[src/rtl/point_sequencer_pkg.sv]
// Shared types and helpers for the soft-body point sequencer.
// Provides the FSM state encoding, signed saturation and ring-index wrapping.
package point_sequencer_pkg;

    typedef enum logic [2:0] {
        StIdle,
        StAccel,
        StIssue,
        StWait,
        StWrite,
        StDone
    } state_e;

    // Clamp a signed value into the range of a width-bit two's complement number.
    function automatic int sat_signed(input int value, input int unsigned width);
        int hi;
        int lo;
        hi = (1 << (width - 1)) - 1;
        lo = -hi - 1;
        if (value > hi) begin
            return hi;
        end else if (value < lo) begin
            return lo;
        end
        return value;
    endfunction

    // Wrap an index that is at most one step outside [0, n).
    function automatic int wrap_idx(input int idx, input int n);
        if (idx < 0) begin
            return idx + n;
        end else if (idx >= n) begin
            return idx - n;
        end
        return idx;
    endfunction

endpackage

[src/rtl/point_sequencer_spring_accel.sv]
// Combinational ring-spring acceleration for one axis of one point:
// sat(((prev + next - 2*cur) >>> K_SHIFT) + GRAV).
module point_sequencer_spring_accel
    import point_sequencer_pkg::*;
#(
    parameter int POSITION_SIZE     = 8,
    parameter int ACCELERATION_SIZE = 8,
    parameter int K_SHIFT           = 2,
    parameter int GRAV              = 0
) (
    input  logic signed [POSITION_SIZE-1:0]     prev_pos,
    input  logic signed [POSITION_SIZE-1:0]     cur_pos,
    input  logic signed [POSITION_SIZE-1:0]     next_pos,
    output logic signed [ACCELERATION_SIZE-1:0] accel
);

    // Three guard bits hold the worst case of prev + next - 2*cur without overflow.
    localparam int W = POSITION_SIZE + 3;

    logic signed [W-1:0] prev_ext;
    logic signed [W-1:0] cur_ext;
    logic signed [W-1:0] next_ext;
    logic signed [W-1:0] lap;
    logic signed [W-1:0] scaled;
    logic signed [W-1:0] biased;

    always_comb begin
        prev_ext = {{3{prev_pos[POSITION_SIZE-1]}}, prev_pos};
        cur_ext  = {{3{cur_pos[POSITION_SIZE-1]}}, cur_pos};
        next_ext = {{3{next_pos[POSITION_SIZE-1]}}, next_pos};
        lap      = prev_ext + next_ext - (cur_ext <<< 1);
        scaled   = lap >>> K_SHIFT;
        biased   = scaled + W'(GRAV);
        accel    = ACCELERATION_SIZE'(sat_signed(int'(biased), ACCELERATION_SIZE));
    end

endmodule

[src/rtl/point_sequencer.sv]
// Soft-body point store and step sequencer: computes per-point spring+gravity
// acceleration from a frame-start snapshot, then hands each point to collisions.
module point_sequencer
    import point_sequencer_pkg::*;
#(
    parameter int NUM_POINTS        = 4,
    parameter int POSITION_SIZE     = 8,
    parameter int VELOCITY_SIZE     = 8,
    parameter int ACCELERATION_SIZE = 8,
    parameter int K_SHIFT           = 2,
    parameter int GRAV_X            = 0,
    parameter int GRAV_Y            = -1,
    parameter int TIMEOUT           = 1024
) (
    input  logic                                  clk_in,
    input  logic                                  rst_in,
    input  logic                                  frame_in,
    input  logic                                  load_in,
    input  logic [$clog2(NUM_POINTS)-1:0]         load_idx_in,
    input  logic signed [POSITION_SIZE-1:0]       load_pos_x_in,
    input  logic signed [POSITION_SIZE-1:0]       load_pos_y_in,
    output logic                                  coll_begin_out,
    output logic signed [POSITION_SIZE-1:0]       coll_pos_x_out,
    output logic signed [POSITION_SIZE-1:0]       coll_pos_y_out,
    output logic signed [VELOCITY_SIZE-1:0]       coll_vel_x_out,
    output logic signed [VELOCITY_SIZE-1:0]       coll_vel_y_out,
    output logic signed [ACCELERATION_SIZE-1:0]   coll_accel_x_out,
    output logic signed [ACCELERATION_SIZE-1:0]   coll_accel_y_out,
    input  logic                                  coll_result_in,
    input  logic signed [POSITION_SIZE-1:0]       coll_new_pos_x_in,
    input  logic signed [POSITION_SIZE-1:0]       coll_new_pos_y_in,
    input  logic signed [VELOCITY_SIZE-1:0]       coll_new_vel_x_in,
    input  logic signed [VELOCITY_SIZE-1:0]       coll_new_vel_y_in,
    input  logic [$clog2(NUM_POINTS)-1:0]         rd_idx_in,
    output logic signed [POSITION_SIZE-1:0]       rd_pos_x_out,
    output logic signed [POSITION_SIZE-1:0]       rd_pos_y_out,
    output logic                                  busy_out,
    output logic                                  step_done_out,
    output logic                                  timeout_out
);

    localparam int IDX_W = $clog2(NUM_POINTS);
    localparam int CNT_W = $clog2(TIMEOUT + 2);
    localparam logic [IDX_W-1:0] LAST_IDX = IDX_W'(NUM_POINTS - 1);

    logic signed [POSITION_SIZE-1:0]     pos_x_q   [NUM_POINTS];
    logic signed [POSITION_SIZE-1:0]     pos_y_q   [NUM_POINTS];
    logic signed [VELOCITY_SIZE-1:0]     vel_x_q   [NUM_POINTS];
    logic signed [VELOCITY_SIZE-1:0]     vel_y_q   [NUM_POINTS];
    logic signed [ACCELERATION_SIZE-1:0] accel_x_q [NUM_POINTS];
    logic signed [ACCELERATION_SIZE-1:0] accel_y_q [NUM_POINTS];

    state_e             state_q, state_d;
    logic [IDX_W-1:0]   idx_q, idx_d;
    logic [CNT_W-1:0]   wait_cnt_q, wait_cnt_d;
    logic               seen_low_q, seen_low_d;
    logic               accepted_q, accepted_d;
    logic               timeout_q, timeout_d;

    logic               load_en;
    logic               accel_en;
    logic               write_en;
    logic [IDX_W-1:0]   prev_idx;
    logic [IDX_W-1:0]   next_idx;
    logic signed [ACCELERATION_SIZE-1:0] accel_x;
    logic signed [ACCELERATION_SIZE-1:0] accel_y;

    always_comb begin
        prev_idx = IDX_W'(wrap_idx(int'(idx_q) - 1, NUM_POINTS));
        next_idx = IDX_W'(wrap_idx(int'(idx_q) + 1, NUM_POINTS));
    end

    point_sequencer_spring_accel #(
        .POSITION_SIZE     (POSITION_SIZE),
        .ACCELERATION_SIZE (ACCELERATION_SIZE),
        .K_SHIFT           (K_SHIFT),
        .GRAV              (GRAV_X)
    ) u_accel_x (
        .prev_pos (pos_x_q[prev_idx]),
        .cur_pos  (pos_x_q[idx_q]),
        .next_pos (pos_x_q[next_idx]),
        .accel    (accel_x)
    );

    point_sequencer_spring_accel #(
        .POSITION_SIZE     (POSITION_SIZE),
        .ACCELERATION_SIZE (ACCELERATION_SIZE),
        .K_SHIFT           (K_SHIFT),
        .GRAV              (GRAV_Y)
    ) u_accel_y (
        .prev_pos (pos_y_q[prev_idx]),
        .cur_pos  (pos_y_q[idx_q]),
        .next_pos (pos_y_q[next_idx]),
        .accel    (accel_y)
    );

    always_ff @(posedge clk_in or negedge rst_in) begin
        if (!rst_in) begin
            state_q    <= StIdle;
            idx_q      <= '0;
            wait_cnt_q <= '0;
            seen_low_q <= 1'b0;
            accepted_q <= 1'b0;
            timeout_q  <= 1'b0;
        end else begin
            state_q    <= state_d;
            idx_q      <= idx_d;
            wait_cnt_q <= wait_cnt_d;
            seen_low_q <= seen_low_d;
            accepted_q <= accepted_d;
            timeout_q  <= timeout_d;
        end
    end

    always_comb begin
        state_d    = state_q;
        idx_d      = idx_q;
        wait_cnt_d = wait_cnt_q;
        seen_low_d = seen_low_q;
        accepted_d = accepted_q;
        timeout_d  = timeout_q;
        load_en    = 1'b0;
        accel_en   = 1'b0;
        write_en   = 1'b0;
        unique case (state_q)
            StIdle: begin
                // A load in the same cycle as a frame request takes priority.
                if (load_in) begin
                    load_en = (int'(load_idx_in) < NUM_POINTS);
                end else if (frame_in) begin
                    state_d = StAccel;
                    idx_d   = '0;
                end
            end
            StAccel: begin
                accel_en = 1'b1;
                if (idx_q == LAST_IDX) begin
                    idx_d   = '0;
                    state_d = StIssue;
                end else begin
                    idx_d = idx_q + IDX_W'(1);
                end
            end
            StIssue: begin
                wait_cnt_d = '0;
                seen_low_d = !coll_result_in;
                accepted_d = 1'b0;
                state_d    = StWait;
            end
            StWait: begin
                seen_low_d = seen_low_q | !coll_result_in;
                // Only a fresh rising result counts; a level left over from the
                // previous point is ignored until it has dropped at least once.
                if (coll_result_in && seen_low_q) begin
                    accepted_d = 1'b1;
                    state_d    = StWrite;
                end else if (wait_cnt_q >= CNT_W'(TIMEOUT)) begin
                    timeout_d = 1'b1;
                    state_d   = StWrite;
                end else begin
                    wait_cnt_d = wait_cnt_q + CNT_W'(1);
                end
            end
            StWrite: begin
                write_en = accepted_q;
                if (idx_q == LAST_IDX) begin
                    state_d = StDone;
                end else begin
                    idx_d   = idx_q + IDX_W'(1);
                    state_d = StIssue;
                end
            end
            StDone: begin
                idx_d   = '0;
                state_d = StIdle;
            end
            default: begin
                state_d = StIdle;
            end
        endcase
    end

    always_ff @(posedge clk_in or negedge rst_in) begin
        if (!rst_in) begin
            for (int i = 0; i < NUM_POINTS; i++) begin
                pos_x_q[i]   <= '0;
                pos_y_q[i]   <= '0;
                vel_x_q[i]   <= '0;
                vel_y_q[i]   <= '0;
                accel_x_q[i] <= '0;
                accel_y_q[i] <= '0;
            end
        end else begin
            if (load_en) begin
                pos_x_q[load_idx_in] <= load_pos_x_in;
                pos_y_q[load_idx_in] <= load_pos_y_in;
                vel_x_q[load_idx_in] <= '0;
                vel_y_q[load_idx_in] <= '0;
            end
            if (accel_en) begin
                accel_x_q[idx_q] <= accel_x;
                accel_y_q[idx_q] <= accel_y;
            end
            if (write_en) begin
                pos_x_q[idx_q] <= coll_new_pos_x_in;
                pos_y_q[idx_q] <= coll_new_pos_y_in;
                vel_x_q[idx_q] <= coll_new_vel_x_in;
                vel_y_q[idx_q] <= coll_new_vel_y_in;
            end
        end
    end

    always_comb begin
        coll_begin_out   = (state_q == StIssue);
        busy_out         = (state_q != StIdle);
        step_done_out    = (state_q == StDone);
        timeout_out      = timeout_q;
        coll_pos_x_out   = pos_x_q[idx_q];
        coll_pos_y_out   = pos_y_q[idx_q];
        coll_vel_x_out   = vel_x_q[idx_q];
        coll_vel_y_out   = vel_y_q[idx_q];
        coll_accel_x_out = accel_x_q[idx_q];
        coll_accel_y_out = accel_y_q[idx_q];
        rd_pos_x_out     = '0;
        rd_pos_y_out     = '0;
        if (int'(rd_idx_in) < NUM_POINTS) begin
            rd_pos_x_out = pos_x_q[rd_idx_in];
            rd_pos_y_out = pos_y_q[rd_idx_in];
        end
    end

endmodule

[config.mk]
export PLATFORM = asap7
export DESIGN_NAME = point_sequencer
export DESIGN_NICKNAME = d
export VERILOG_FILES = /design/src/rtl/point_sequencer_pkg.sv /design/src/rtl/point_sequencer_spring_accel.sv /design/src/rtl/point_sequencer.sv
export SDC_FILE = /design/constraint.sdc
export NUM_CORES = 1
export LEC_CHECK = 0
export CORE_MARGIN = 1
export CORE_UTILIZATION = 50
export CORNER = TC
export CTS_BUF_LIST = BUFx8_ASAP7_75t_R
export DETAILED_ROUTE_END_ITERATION = 8
export DONT_BUFFER_PORTS = 1
export PLACE_DENSITY_LB_ADDON = 0.05
export SETUP_SLACK_MARGIN = 15.0
export SLEW_MARGIN = 0
export SYNTH_ARGS = -nofsm -noshare
export SYNTH_HDL_FRONTEND = slang
export SYNTH_SLANG_ARGS = --single-unit
[constraint.sdc]
# times in ps, capacitances in fF
create_clock -name clk_in -period 740 [get_ports clk_in]
set_clock_uncertainty 10 [all_clocks]
set_input_delay 74 -clock clk_in [delete_from_list [all_inputs] [get_ports clk_in]]
set_output_delay 74 -clock clk_in [all_outputs]
set_load 2 [all_outputs]
# Yosys cells after proc, flatten, opt, wreduce, memory -nomap -nowiden
# Index checks and enable logic that the tools add are counted.
[totals] ff_bits=211 inputBits=57 output_inout_bits=68 wordCells=194
[classes] addsub=13 order_cmp=16 eq_ne=14 muxes=98 n_bitwise=10 n_reduce_logical=13
[ops] cell="32-bit bitwise mux" n=8
[ops] cell="32-bit two-way mux" n=8
[ops] cell="8-bit two-way mux" n=32
[ops] cell="8-bit binary-select mux with 2-bit select" n=12
[ops] cell="32-bit AND" n=2
[ops] cell="8-bit demux with 2-bit select" n=2
[ops] cell="32-bit NOT" n=1
[ops] cell="11-bit two-way mux" n=2
[ops] cell="11-bit one-hot mux with 2 select lines" n=1
[ops] cell="2-bit two-way mux" n=10
[ops] cell="9-bit by 9-bit subtractor with 10-bit output" n=2
[ops] cell="8-bit by 8-bit adder with 9-bit output" n=2
[ops] cell="3-bit greater-or-equal comparator (second input constant)" n=6
[ops] cell="3-bit two-way mux" n=6
[ops] cell="2-bit NOT with 3-bit output" n=5
[ops] cell="3-bit one-hot mux with 5 select lines" n=1
[ops] cell="2-bit inequality test (second input constant)" n=7
[ops] cell="1-bit two-way mux" n=13
[ops] cell="3-bit by 1-bit less-than comparator with 1-bit output (second input constant)" n=4
[ops] cell="11-bit by 1-bit adder with 11-bit output (second input constant)" n=1
[ops] cell="11-bit greater-or-equal comparator (second input constant)" n=1
[ops] cell="10-bit by 8-bit greater-than comparator with 1-bit output (second input constant)" n=1
[ops] cell="10-bit by 8-bit less-than comparator with 1-bit output (second input constant)" n=1
[ops] cell="8-bit by 1-bit adder with 9-bit output (second input constant)" n=1
[ops] cell="25 further kinds" n=35

# Longest topological paths before layout
# Gate-level depths: netlist (run 1).
[depth] word_depth=17 depth_mapped=21 depth_no_buf=16

# Hierarchy
# From an unflattened synthesis (run 1), not the netlist that was laid out.
[unflattened] hier_cells=1568 area_unflattened_um2=206.963
[by_module_without_submodules] module="point_sequencer" n_inst=1 cells_each=1388 area_each_um2=186.799 seq_area_each_um2=79.986
[by_module_without_submodules] module="point_sequencer_spring_accel at u_accel_y" n_inst=1 cells_each=106 area_each_um2=12.218 seq_area_each_um2=0.000
[by_module_without_submodules] module="point_sequencer_spring_accel at u_accel_x" n_inst=1 cells_each=74 area_each_um2=7.946 seq_area_each_um2=0.000

# Worst setup path before layout (run 1)
# Ideal clock, no wire load.
[synth_timing] path_kind="flip-flop to flip-flop" startpoint="register idx_q[0]" endpoint="register accel_y_q[0] (netlist name)" setup_ps=8.4 arrival_ps=709.7 required_ps=721.6 slack_ps=11.9 stages_incl_launch_ff=20 n_path_buf=5 synth_period_minus_slack_ps=728.1 cell_sequence="DFFASRHQNx1 > BUFx6f > BUFx2 > BUFx2 > BUFx2 > NAND2x1 > OA211x2 > AO21x1 > FAx1 > INVx1 > FAx1 > MAJx2 > MAJx2 > MAJx2 > MAJx2 > XOR2x2 > OR2x2 > OR4x1 > BUFx6f > AO22x2"
[synth_between] word_cells_on_any_way=47 cone_classes="add/sub: 9; order compare: 8; mux: 26; bitwise: 3; reduce/logical: 1"
[synth_lines] element="start: declaration" line="point_sequencer.sv:54" text="logic [IDX_W-1:0] idx_q, idx_d;"
[synth_lines] element="start signal: assignment" line="point_sequencer.sv:107" text="idx_q <= idx_d;"
[synth_lines] element="2-bit NOT with 3-bit output (*)"
[synth_lines] element="8-bit binary-select mux with 2-bit select (*)"
[synth_lines] element="8-bit two-way mux (*) (2 in a row)"
[synth_lines] element="named net coll_pos_y_out[1]" line="point_sequencer.sv:24" text="output logic signed [POSITION_SIZE-1:0] coll_pos_y_out,"
[synth_lines] element="9-bit by 9-bit subtractor with 10-bit output (*)" line="point_sequencer_spring_accel.sv:31" text="lap = prev_ext + next_ext - (cur_ext <<< 1);"
[synth_lines] element="8-bit by 1-bit adder with 9-bit output (*)" line="point_sequencer_spring_accel.sv:33" text="biased = scaled + W'(GRAV);"
[synth_lines] element="10-bit by 8-bit less-than comparator with 1-bit output" line="point_sequencer_pkg.sv:22" text="end else if (value < lo) begin"
[synth_lines] element="1-bit two-way mux" line="point_sequencer_pkg.sv:22"
[synth_lines] element="1-bit two-way mux" line="point_sequencer_pkg.sv:20" text="if (value > hi) begin"
[synth_lines] element="8-bit two-way mux (*)" line="point_sequencer_pkg.sv:25" text="return value;"
[synth_lines] element="32-bit bitwise mux (*)" line="point_sequencer.sv:202" text="accel_y_q[idx_q] <= accel_y;"
[synth_lines] element="end signal: indexed assignment" line="point_sequencer.sv:202"
[synth_lines] element="end: declaration" line="point_sequencer.sv:51" text="logic signed [ACCELERATION_SIZE-1:0] accel_y_q [NUM_POINTS];"
# The timed path passes the listed nets; every way through them passes the cells marked *. The select of a mux whose other input is x is not followed.
# A chain may end at the register's enable or synchronous reset.

# Worst setup path in the final report (run 1)
[layout_timing] startpoint="register idx_q[1]" endpoint="register accel_y_q[17] (netlist name)"
[layout_between] elab_chain_len=17 word_cells_on_any_way=47 cone_classes="add/sub: 9; order compare: 8; mux: 26; bitwise: 3; reduce/logical: 1"
[layout_rtl] element="2-bit by 1-bit subtractor with 3-bit output / 2-bit by 1-bit adder with 3-bit output (equally long branches)" line="point_sequencer.sv:69, point_sequencer.sv:70"
[layout_rtl] element="3-bit by 4-bit greater-or-equal comparator with 1-bit output, or another cell as far along" line="point_sequencer_pkg.sv:32" text="end else if (idx >= n) begin"
[layout_rtl] element="2-bit two-way mux / 1-bit two-way mux (equally long branches)" line="point_sequencer_pkg.sv:32"
[layout_rtl] element="2-bit two-way mux / 1-bit two-way mux (equally long branches)" line="point_sequencer_pkg.sv:30" text="if (idx < 0) begin"
[layout_rtl] element="2-bit two-way mux" line="point_sequencer_pkg.sv:35" text="return idx;"
[layout_rtl] element="2-bit NOT with 3-bit output, on equally long branches" line="point_sequencer.sv:91, point_sequencer.sv:93"
[layout_rtl] element="8-bit binary-select mux with 2-bit select, on equally long branches" line="point_sequencer.sv:91, point_sequencer.sv:93"
[layout_rtl] element="8-bit two-way mux, on equally long branches (2 in a row)" line="point_sequencer.sv:91, point_sequencer.sv:93"
[layout_rtl] element="8-bit by 8-bit adder with 9-bit output" line="point_sequencer_spring_accel.sv:31"
[layout_rtl] element="9-bit by 9-bit subtractor with 10-bit output" line="point_sequencer_spring_accel.sv:31"
[layout_rtl] element="8-bit by 1-bit adder with 9-bit output" line="point_sequencer_spring_accel.sv:33"
[layout_rtl] element="10-bit by 8-bit less-than comparator with 1-bit output" line="point_sequencer_pkg.sv:22"
[layout_rtl] element="1-bit two-way mux" line="point_sequencer_pkg.sv:22"
[layout_rtl] element="1-bit two-way mux" line="point_sequencer_pkg.sv:20"
[layout_rtl] element="8-bit two-way mux" line="point_sequencer_pkg.sv:25"
[layout_rtl] element="32-bit bitwise mux (*)" line="point_sequencer.sv:202"
# Every way passes the cells marked *; elsewhere a longest branch is shown, timed or not. The select of a mux whose other input is x is not followed.

==> results of run 1 <==
[synthesized netlist by cell type (18+ instances only)]
cell type,instances
BUFx2,122
OAI21x1,76
DFFASRHQNx1,211
NAND2x1,161
OA211x2,157
INVx1,216
OA21x2,154
AND3x1,45
OR2x2,34
FAx1,18
AND2x2,60
AO22x2,20
NOR2x1,85
AO21x1,202
[stage by stage]
stage | area [um^2] | utilization, % | worst slack [ps] | instances
2_1_floorplan | 225 | - | 18.2 | 1891
3_3_place_gp | 223 | 52.4 | 47.0 | 1946
3_5_place_dp | 223 | 52.4 | 39.8 | 1946
4_1_cts | 231 | 54.3 | 36.4 | 2017
5_1_grt | 232 | 54.6 | 20.8 | 2023
6_report | 232 | 54.6 | 37.9 | 2023
[routing by layer]
metal  up-vias  share of wire [%]  global-route usage, %
M7           -                  0                      0
M5           2                2.2                   1.73
M2        8890                 40                   29.3
M3         919                 47                   22.2
M1        5808                  -                      -
M6           0               0.12                      0
M4         114                 11                   3.41
[registers in the layout, summed over array words and instances (netlist names)]
signal       count
accel_x_q       32
pos_x_q         32
vel_x_q         32
idx_q            2
vel_y_q         32
seen_low_q       1
accel_y_q       32
timeout_out      1
pos_y_q         32
accepted_q       1
wait_cnt_q      11
state_q          3
[timing repair]
item	4_1_cts	5_1_grt
setup buffers	0	2
hold endpoints to repair	341	58
hold buffers	34	2
endpoints found under the setup margin	0	20
[critical path, delay by kind of cell (launching register included)]
family	cells	cell delay [ps]
adder cells (fa/ha/maj)	1	111
AND/OR/NAND/NOR	3	130
AO/OA/AOI/OAI	4	153
XOR/XNOR	2	98
buffers and inverters	3	99
flip-flops	1	77
[cells in the final DEF, fill, tap and decap left out, types with 3 or more instances in the layout]
cell         synthesis  final
AOI211x1             3      3
OR2x2               34     34
AND4x1               4      4
OAI21x1             76     76
INVx1              216    219
MAJx2               12     12
XOR2x2               9      9
BUFx3                0     22
AO22x2              20     20
AOI22x1              4      4
AOI21x1             13     13
AND2x2              60     60
AO31x2               3      3
INVx2                0      4
BUFx8                0     31
OR4x1                5      5
AO21x1             202    202
OA21x2             154    154
AND3x1              45     45
AO32x1               5      5
AO221x1              7      7
OA211x2            157    157
OR3x1               16     16
NAND2x1            161    161
TIEHIx1              1    211
BUFx6f               3      7
FAx1                18     18
DFFASRHQNx1        211    211
XNOR2x2             17     17
OA31x2               4      4
BUFx2              122     35
NOR2x1              85     85
[final timing paths]
| path | from | endpoint | slack (ps) |
|---|---|---|---|
| worst max-delay path | idx_q[1]$_DFFE_PN0P_ | accel_y_q[17]$_DFFE_PN0P_ | 38 |
| worst min-delay path | rst_in | vel_y_q[4]$_DFF_PN0_ | 2 |
| worst max register to register | idx_q[1]$_DFFE_PN0P_ | accel_y_q[17]$_DFFE_PN0P_ | 38 |
| worst min register to register | accel_y_q[23]$_DFFE_PN0P_ | accel_y_q[23]$_DFFE_PN0P_ | 47 |
| max in group asynchronous | rst_in | wait_cnt_q[4]$_DFFE_PN0P_ | 585 |
| min in group clk_in | coll_new_vel_x_in[0] | vel_x_q[0]$_DFF_PN0_ | 5 |
[area by class of cell]
type | count | area [um^2]
tie | 211 | 9.23
fill | 2399 | 193
multi-input combinational | 1128 | 117
timing repair buffer | 68 | 6.75
tap | 152 | 4.43
inverter | 216 | 9.48
clock buffer | 30 | 5.25
sequential | 211 | 80.0
clock inverter | 7 | 0.335
[cells by family (layout without fill, tap and decap cells)]
logic type / after synthesis / in the layout
AO/OA/AOI/OAI: 656 / 656
XOR/XNOR: 26 / 26
adder cells (fa/ha/maj): 30 / 30
flip-flops: 211 / 211
buffers and inverters: 341 / 321
other: 1 / 211
AND/OR/NAND/NOR: 416 / 416
==> results.toml, run 1 <==
[sta]
drv_slew = 0
timing.final.crit_share_pct = 94.9
final-hold-violation-count = 0
post-route-min-period_ps = 702
tns_ps = 0
setup_violations = 0
worst_pin_slew_ps = 232
hold_ws_ps = 1.78
relSlewSlack_pct = 27.5
fmax_mhz = 1420
rsz0062_at_grt = "no"

[detailed_routing]
drt-m2-wl_mm = 2.02
drt_iter0_markers = 448
m4_length_um = 535
vias = 15700
vias_per_cell = 7.78
post_drt_wl_per_cell_um = 2.47
wl_m3_mm = 2.33
antenna_left = 0
drcViolationCount = 0
drt-total-wl_mm = 5.00
first_pass_iters = 4

[worst_setup_path]
cp-end-kind = "flip-flop"
path_cells = "INVx2 > BUFx6f > OA211x2 > AO21x1 > FAx1 > XOR2x2 > AO32x1 > XOR2x2 > OR4x2 > OR2x2 > OR4x1 > BUFx3 > AO22x2"
max_stage_delay_ps = 111
startpoint_type = "flip-flop"
required_ps = 806
critical-path-slowest-cell = "FAx1"
worst-setup-path-type = "flip-flop to flip-flop"
cpMostUsedCell = "XOR2x2"
critPathMaxFanout = 39
arrival_ps = 768
worstRegToRegCells = 13

[synthesis]
yosys_warnings = 1
synthTopCellsByArea = "DFFASRHQNx1, OA211x2, AO21x1"
async_reset_ff_share_pct = 100
syn_area_um2 = 216
synth-seq-cells = 211
yosys_most_used_dff = "DFFASRHQNx1"
avgSynthCellArea_um2 = 0.128
yosys.area_share.xor_xnor_pct = 1.93
synth_fa_ha_area_share_pct = 2.43
synth_compound_area_share_pct = 32.8
synth_cell_type_count = 39
postSynthCellCount = 1681
ys_seq_area_share_pct = 37.1
synthSimpleGateAreaFrac_pct = 17.1
synth_comb_area_leader = "compound AO/OA/AOI/OAI gates"
yosys.area.top_type = "DFFASRHQNx1"
netlist.area_leader.share_pct = 37.1

[finish]
final_nets = 1938
antenna_cells = 0
drive_gt1_share_pct = 30.8
syn_to_final_growth_pct = 7.72

[grt]
grt_pass1_wl_mm = 7.60
track_usage_pct = 11.5
grt_max_degree = 212
first_global_vias = 13600
overflow = 0

[floorplan]
pin_count = 125
start_util_pct = 50.7
die_h_um = 22.8
die_w_um = 22.8
die_area_um2 = 518
core.rowCount = 76
core_um2 = 426

[clocking]
clk_latency_ps = 84
numCtsBuffers = 27
cts_tree = "done"
clk_pin_slew_worst_paths_ps = 14
h-tree-depth = 1
root_buffer = "BUFx8"
clock_sinks = 211
clk_path_buf_depth = 3

[place]
gp_congestion = 0.558
place.port_buffers = 0
dp_hpwl_mm = 3.38

[run]
maxCapViolCount = 0

[status]
status = "finished, final reports clean"

[min_path]
hold_path.class = "input port to asynchronous set/reset pin"
Power of run 1 is not shown: default switching activity piles up to over one toggle a cycle in this logic, so the estimate is an artifact.
==> run 2: changes to the inputs <==
--- a/config.mk
+++ b/config.mk
@@ -12,6 +12,7 @@
 export DETAILED_ROUTE_END_ITERATION = 8
 export DONT_BUFFER_PORTS = 1
 export PLACE_DENSITY_LB_ADDON = 0.05
+export REMOVE_ABC_BUFFERS = 1
 export SETUP_SLACK_MARGIN = 15.0
 export SLEW_MARGIN = 0
 export SYNTH_ARGS = -nofsm -noshare
==> run 2 against run 1 <==
First-iteration DRC count is 13% lower. Setup slack worse by 2.4 ps. Cell area is 1.4% higher. Via count is 1.1% higher. Final cell count is 1.8% higher. Count of clock-buffer cells in the layout is 4 higher. Critical path type unchanged.
==> results.toml, run 2 (synthesized netlist as in run 1, its figures left out) <==
[sta]
drv_slew = 0
post-route-min-period_ps = 705
rsz0062_at_grt = "no"
setup_violations = 0
postLayoutSetupSlackWorst_ps = 35.5
final-hold-violation-count = 0
worst_pin_slew_ps = 247
fmax_mhz = 1420
relSlewSlack_pct = 22.7
timing.final.crit_share_pct = 95.2

[status]
status = "finished, final reports clean"

[detailed_routing]
first_pass_iters = 4
drt_iter0_markers = 392
drt-total-wl_mm = 4.92
antenna_left = 0
vias = 15900
vias_per_cell = 7.72
drcViolationCount = 0
post_drt_wl_per_cell_um = 2.39

[finish]
final_nets = 1964
finish.utilization_pct = 55.4
final_common_cell = "INVx1"
mostFrequentLayoutCells = "INVx1, DFFASRHQNx1, TIEHIx1"
finalInstanceArea_um2 = 236
antenna_cells = 0
syn_to_final_growth_pct = 9.25
drive_gt1_share_pct = 32.1

[floorplan]
die_h_um = 22.8
start_util_pct = 50.7
core.rowCount = 76
die_w_um = 22.8
die_area_um2 = 518
core_um2 = 426
pin_count = 125

[worst_setup_path]
critPathMaxFanout = 80
r2r_slack_ps = 35
arrival_ps = 758
worstRegToRegCells = 15
r2r_start = "idx_q[0]$_DFFE_PN0P_"
required_ps = 794
reg2reg_to = "accel_x_q[23]$_DFFE_PN0P_"
startpoint_type = "flip-flop"
cp-end-kind = "flip-flop"
worst-setup-path-type = "flip-flop to flip-flop"

[clocking]
h-tree-depth = 1
cts_tree = "done"
clk_path_buf_depth = 3
clk_latency_ps = 87
clk_pin_slew_worst_paths_ps = 15
root_buffer = "BUFx8"
numCtsBuffers = 28
clock_sinks = 211

[place]
dp_hpwl_mm = 3.21
gp_congestion = 0.564
dp_slack_ps = -24.8
place_area_um2 = 223
place.port_buffers = 0

[grt]
first_global_vias = 13800
overflow = 0
track_usage_pct = 11.2
grt_pass1_wl_mm = 7.45
grt_max_degree = 212

[min_path]
hold_path.class = "input port to flip-flop"
hold_path.startpoint = "coll_new_vel_x_in[5]"
min_to = "vel_x_q[5]$_DFF_PN0_"
hold_path_depth = 2

[run]
maxCapViolCount = 0
run 2: cell types whose count changed in the layout (fill, tap and decap cells not counted), sizes merged:
| cell | change |
|---|---|
| OR4 | +1 |
| BUF | +28 |
| INV | +7 |
run 2: final cells by class:
class                      instances  area, um^2
clock inverter                    14       0.773
sequential                       211        80.0
fill                            2374         190
timing repair buffer              92        8.78
inverter                         216        9.48
tap                              152        4.43
tie                              211        9.23
multi-input combinational       1129         117
clock buffer                      34        5.95
run 2: worst max path at each step:
stage | from | to | slack, ps | cells past startpoint
2_1_floorplan | idx_q[0]$_DFFE_PN0P_ | accel_y_q[0]$_DFFE_PN0P_ | -1271 | 12
3_3_place_gp | idx_q[1]$_DFFE_PN0P_ | accel_y_q[20]$_DFFE_PN0P_ | -18 | 11
3_5_place_dp | idx_q[1]$_DFFE_PN0P_ | accel_y_q[4]$_DFFE_PN0P_ | -25 | 11
4_1_cts | idx_q[1]$_DFFE_PN0P_ | accel_y_q[4]$_DFFE_PN0P_ | 26 | 14
5_1_grt | idx_q[1]$_DFFE_PN0P_ | accel_y_q[2]$_DFFE_PN0P_ | 16 | 14
6_report | idx_q[0]$_DFFE_PN0P_ | accel_x_q[23]$_DFFE_PN0P_ | 35 | 15
run 2: timing repair:
| item | in CTS | in global routing |
|---|---|---|
| endpoints found under the hold margin | 341 | 77 |
| endpoints found under the setup margin | 20 | 20 |
| hold buffers | 36 | 25 |
| gates cloned | 0 | 1 |
| setup buffers | 2 | 0 |
| pin swaps | 2 | 1 |
run 2: metrics by stage:
stage	hold slack, ps	cells	TNS, ps
6_report	6.49	2059	0
5_1_grt	0.0936	2059	0
4_1_cts	0.258	2030	0
3_5_place_dp	46.9	1944	-476
3_3_place_gp	46.9	1944	-350
2_1_floorplan	42.8	1766	-186915
run 2: layer usage:
layer  vias up  global-route usage, %  routed length (um)
M7           -                      0                   0
M6           0                      0                   0
M5           2                   1.77                 148
M4         139                   3.37                 461
M3         828                   23.6                2470
M2        9060                   25.9                1840
M1        5874                      -                   -
run 2: worst max-delay path: stages, from the launching register on:
cell	delay, ps
DFFASRHQNx1	60
BUFx6f	32
BUFx6f	38
BUFx6f	60
AND2x2	48
AO21x1	27
NOR2x1	14
NOR2x1	19
FAx1	105
OAI22x1	39
AOI21x1	16
OA31x2	29
MAJx2	30
MAJx2	29
XNOR2x2	35
AO21x1	22
Power of run 2 is left out for the same reason.
==> run 3: changes to the inputs <==
==> constraint.sdc (replaced) <==
# times in ps, capacitances in fF
create_clock -name clk_in -period 740 [get_ports clk_in]
set_clock_uncertainty 10 [all_clocks]
set_input_delay 148 -clock clk_in [delete_from_list [all_inputs] [get_ports clk_in]]
set_output_delay 148 -clock clk_in [all_outputs]
set_load 2 [all_outputs]
==> run 3 against run 2 <==
Die area unchanged. Register-to-register slack worse by 2 ps. Setup slack worse by 2.3 ps. Via count down 1.2%. Final cell count down 2.8%. Flip-flop and latch count is the same. Worst hold slack better by 27 ps. Non-clock buffer count shrank 60. Sequential share of layout area up 0.73 points. Critical path type unchanged. Critical endpoint is now accel_y_q[2]$_DFFE_PN0P_. Largest cell class unchanged.
==> results.toml, run 3 (synthesized netlist as in run 1, its figures left out) <==
[status]
status = "finished, final reports clean"

[grt]
first_global_vias = 13800
track_usage_pct = 11.2
overflow = 0
grt_max_degree = 212
grt_pass1_wl_mm = 7.47

[detailed_routing]
vias = 15700
antenna_left = 0
drcViolationCount = 0
post_drt_wl_per_cell_um = 2.46
wl_m3_mm = 2.43
drt-m2-wl_mm = 1.79
m4_length_um = 531
first_pass_iters = 4
vias_per_cell = 7.86
drt-total-wl_mm = 4.91
drt_iter0_markers = 460

[sta]
postLayoutSetupSlackWorst_ps = 33.2
worst_pin_slew_ps = 308
final-hold-violation-count = 0
relSlewSlack_pct = 3.83
fmax_mhz = 1410
post-route-min-period_ps = 707
drv_slew = 0
setup_violations = 0
timing.final.crit_share_pct = 95.5
rsz0062_at_grt = "no"

[clocking]
clk_latency_ps = 85
cts_tree = "done"
clk_path_buf_depth = 3
h-tree-depth = 1
clk_pin_slew_worst_paths_ps = 15
clock_sinks = 211
numCtsBuffers = 28
root_buffer = "BUFx8"

[worst_setup_path]
required_ps = 806
worst-setup-path-type = "flip-flop to flip-flop"
cp-end-kind = "flip-flop"
reg2reg_to = "accel_y_q[2]$_DFFE_PN0P_"
r2r_slack_ps = 33
arrival_ps = 772
critPathMaxFanout = 70
r2r_start = "idx_q[0]$_DFFE_PN0P_"
startpoint_type = "flip-flop"
worstRegToRegCells = 14

[place]
dp_slack_ps = -34.8
gp_congestion = 0.555
place.port_buffers = 0
dp_hpwl_mm = 3.27
dp_cells = 1946

[min_path]
hold_path.class = "input port to asynchronous set/reset pin"

[finish]
final_nets = 1904
fillCellCount = 2411
syn_to_final_growth_pct = 6.96
antenna_cells = 0
stdcell_count = 2001
mostFrequentLayoutCells = "INVx1, DFFASRHQNx1, TIEHIx1"
final_common_cell = "INVx1"
drive_gt1_share_pct = 29.9

[floorplan]
core.rowCount = 76
pin_count = 125
die_h_um = 22.8
start_util_pct = 50.7
die_area_um2 = 518
die_w_um = 22.8
core_um2 = 426

[run]
maxCapViolCount = 0
-- run 3: cell count changes in the layout (fill, tap and decap cells not counted) --
cell and change:
BUFx4f +1, BUFx2 -60, BUFx6f -3, BUFx3 +4, BUFx8 +2, BUFx24 -2
INVx1 +2, INVx4 -1, INVx3 -1
-- run 3: worst max path at each step --
stage	end	from	cells after the start	slack, ps
after floorplan	accel_y_q[0]$_DFFE_PN0P_	idx_q[0]$_DFFE_PN0P_	12	-1271
after global placement	accel_y_q[3]$_DFFE_PN0P_	idx_q[0]$_DFFE_PN0P_	13	-23
after detailed placement	accel_y_q[20]$_DFFE_PN0P_	idx_q[0]$_DFFE_PN0P_	13	-35
after CTS	accel_y_q[2]$_DFFE_PN0P_	idx_q[1]$_DFFE_PN0P_	15	23
after global routing	accel_y_q[2]$_DFFE_PN0P_	idx_q[0]$_DFFE_PN0P_	15	20
final	accel_y_q[2]$_DFFE_PN0P_	idx_q[0]$_DFFE_PN0P_	14	33
-- run 3: layer usage --
metal / GRT usage, % / part of all wire (%)
M2: 25.9 / 36
M7: 0 / 0
M3: 23.3 / 50
M4: 3.38 / 11
M6: 0 / 0
M5: 2.22 / 3.3
-- run 3: worst max-delay path, cell delays in order (launching register included) --
cell	delay, ps
DFFASRHQNx1	69
BUFx6f	34
BUFx8	50
OA211x2	55
AO21x1	40
FAx1	72
BUFx3	29
AO22x1	38
OR2x2	29
AOI221x1	16
AOI211x1	18
OR4x2	60
OR2x2	37
OR4x2	62
AO22x2	36
-- run 3: final cells by class --
cell class,count,area [um^2],area share (%)
clock buffers,36,6.30,2.73
clock inverters,14,0.700,0.303
inverters,216,9.48,4.11
multi-input cells,1129,117,50.7
flip-flops and latches,211,80.0,34.7
well taps,152,4.43,1.92
tie cells,211,9.23,4.00
repair buffers,32,3.56,1.54
-- run 3: what timing repair did --
action                                  4_1_cts  5_1_grt
gates cloned                                  0        1
gates resized for setup                       1        4
hold buffers                                  0        0
pin swaps                                     2        3
endpoints found under the setup margin       20       20
setup buffers                                 2        1
-- run 3: metrics by stage --
stage               hold WS (ps)  instance area [um^2]  utilization, %  TNS (ps)
detailed placement          47.6                   223            52.4      -683
global route                23.9                   231            54.2         0
finish                      33.1                   231            54.2         0
floorplan                   44.6                   216               -   -190467
global placement            47.2                   223            52.4      -454
CTS                         32.8                   230            54.0         0
Power of run 3 is left out for the same reason.
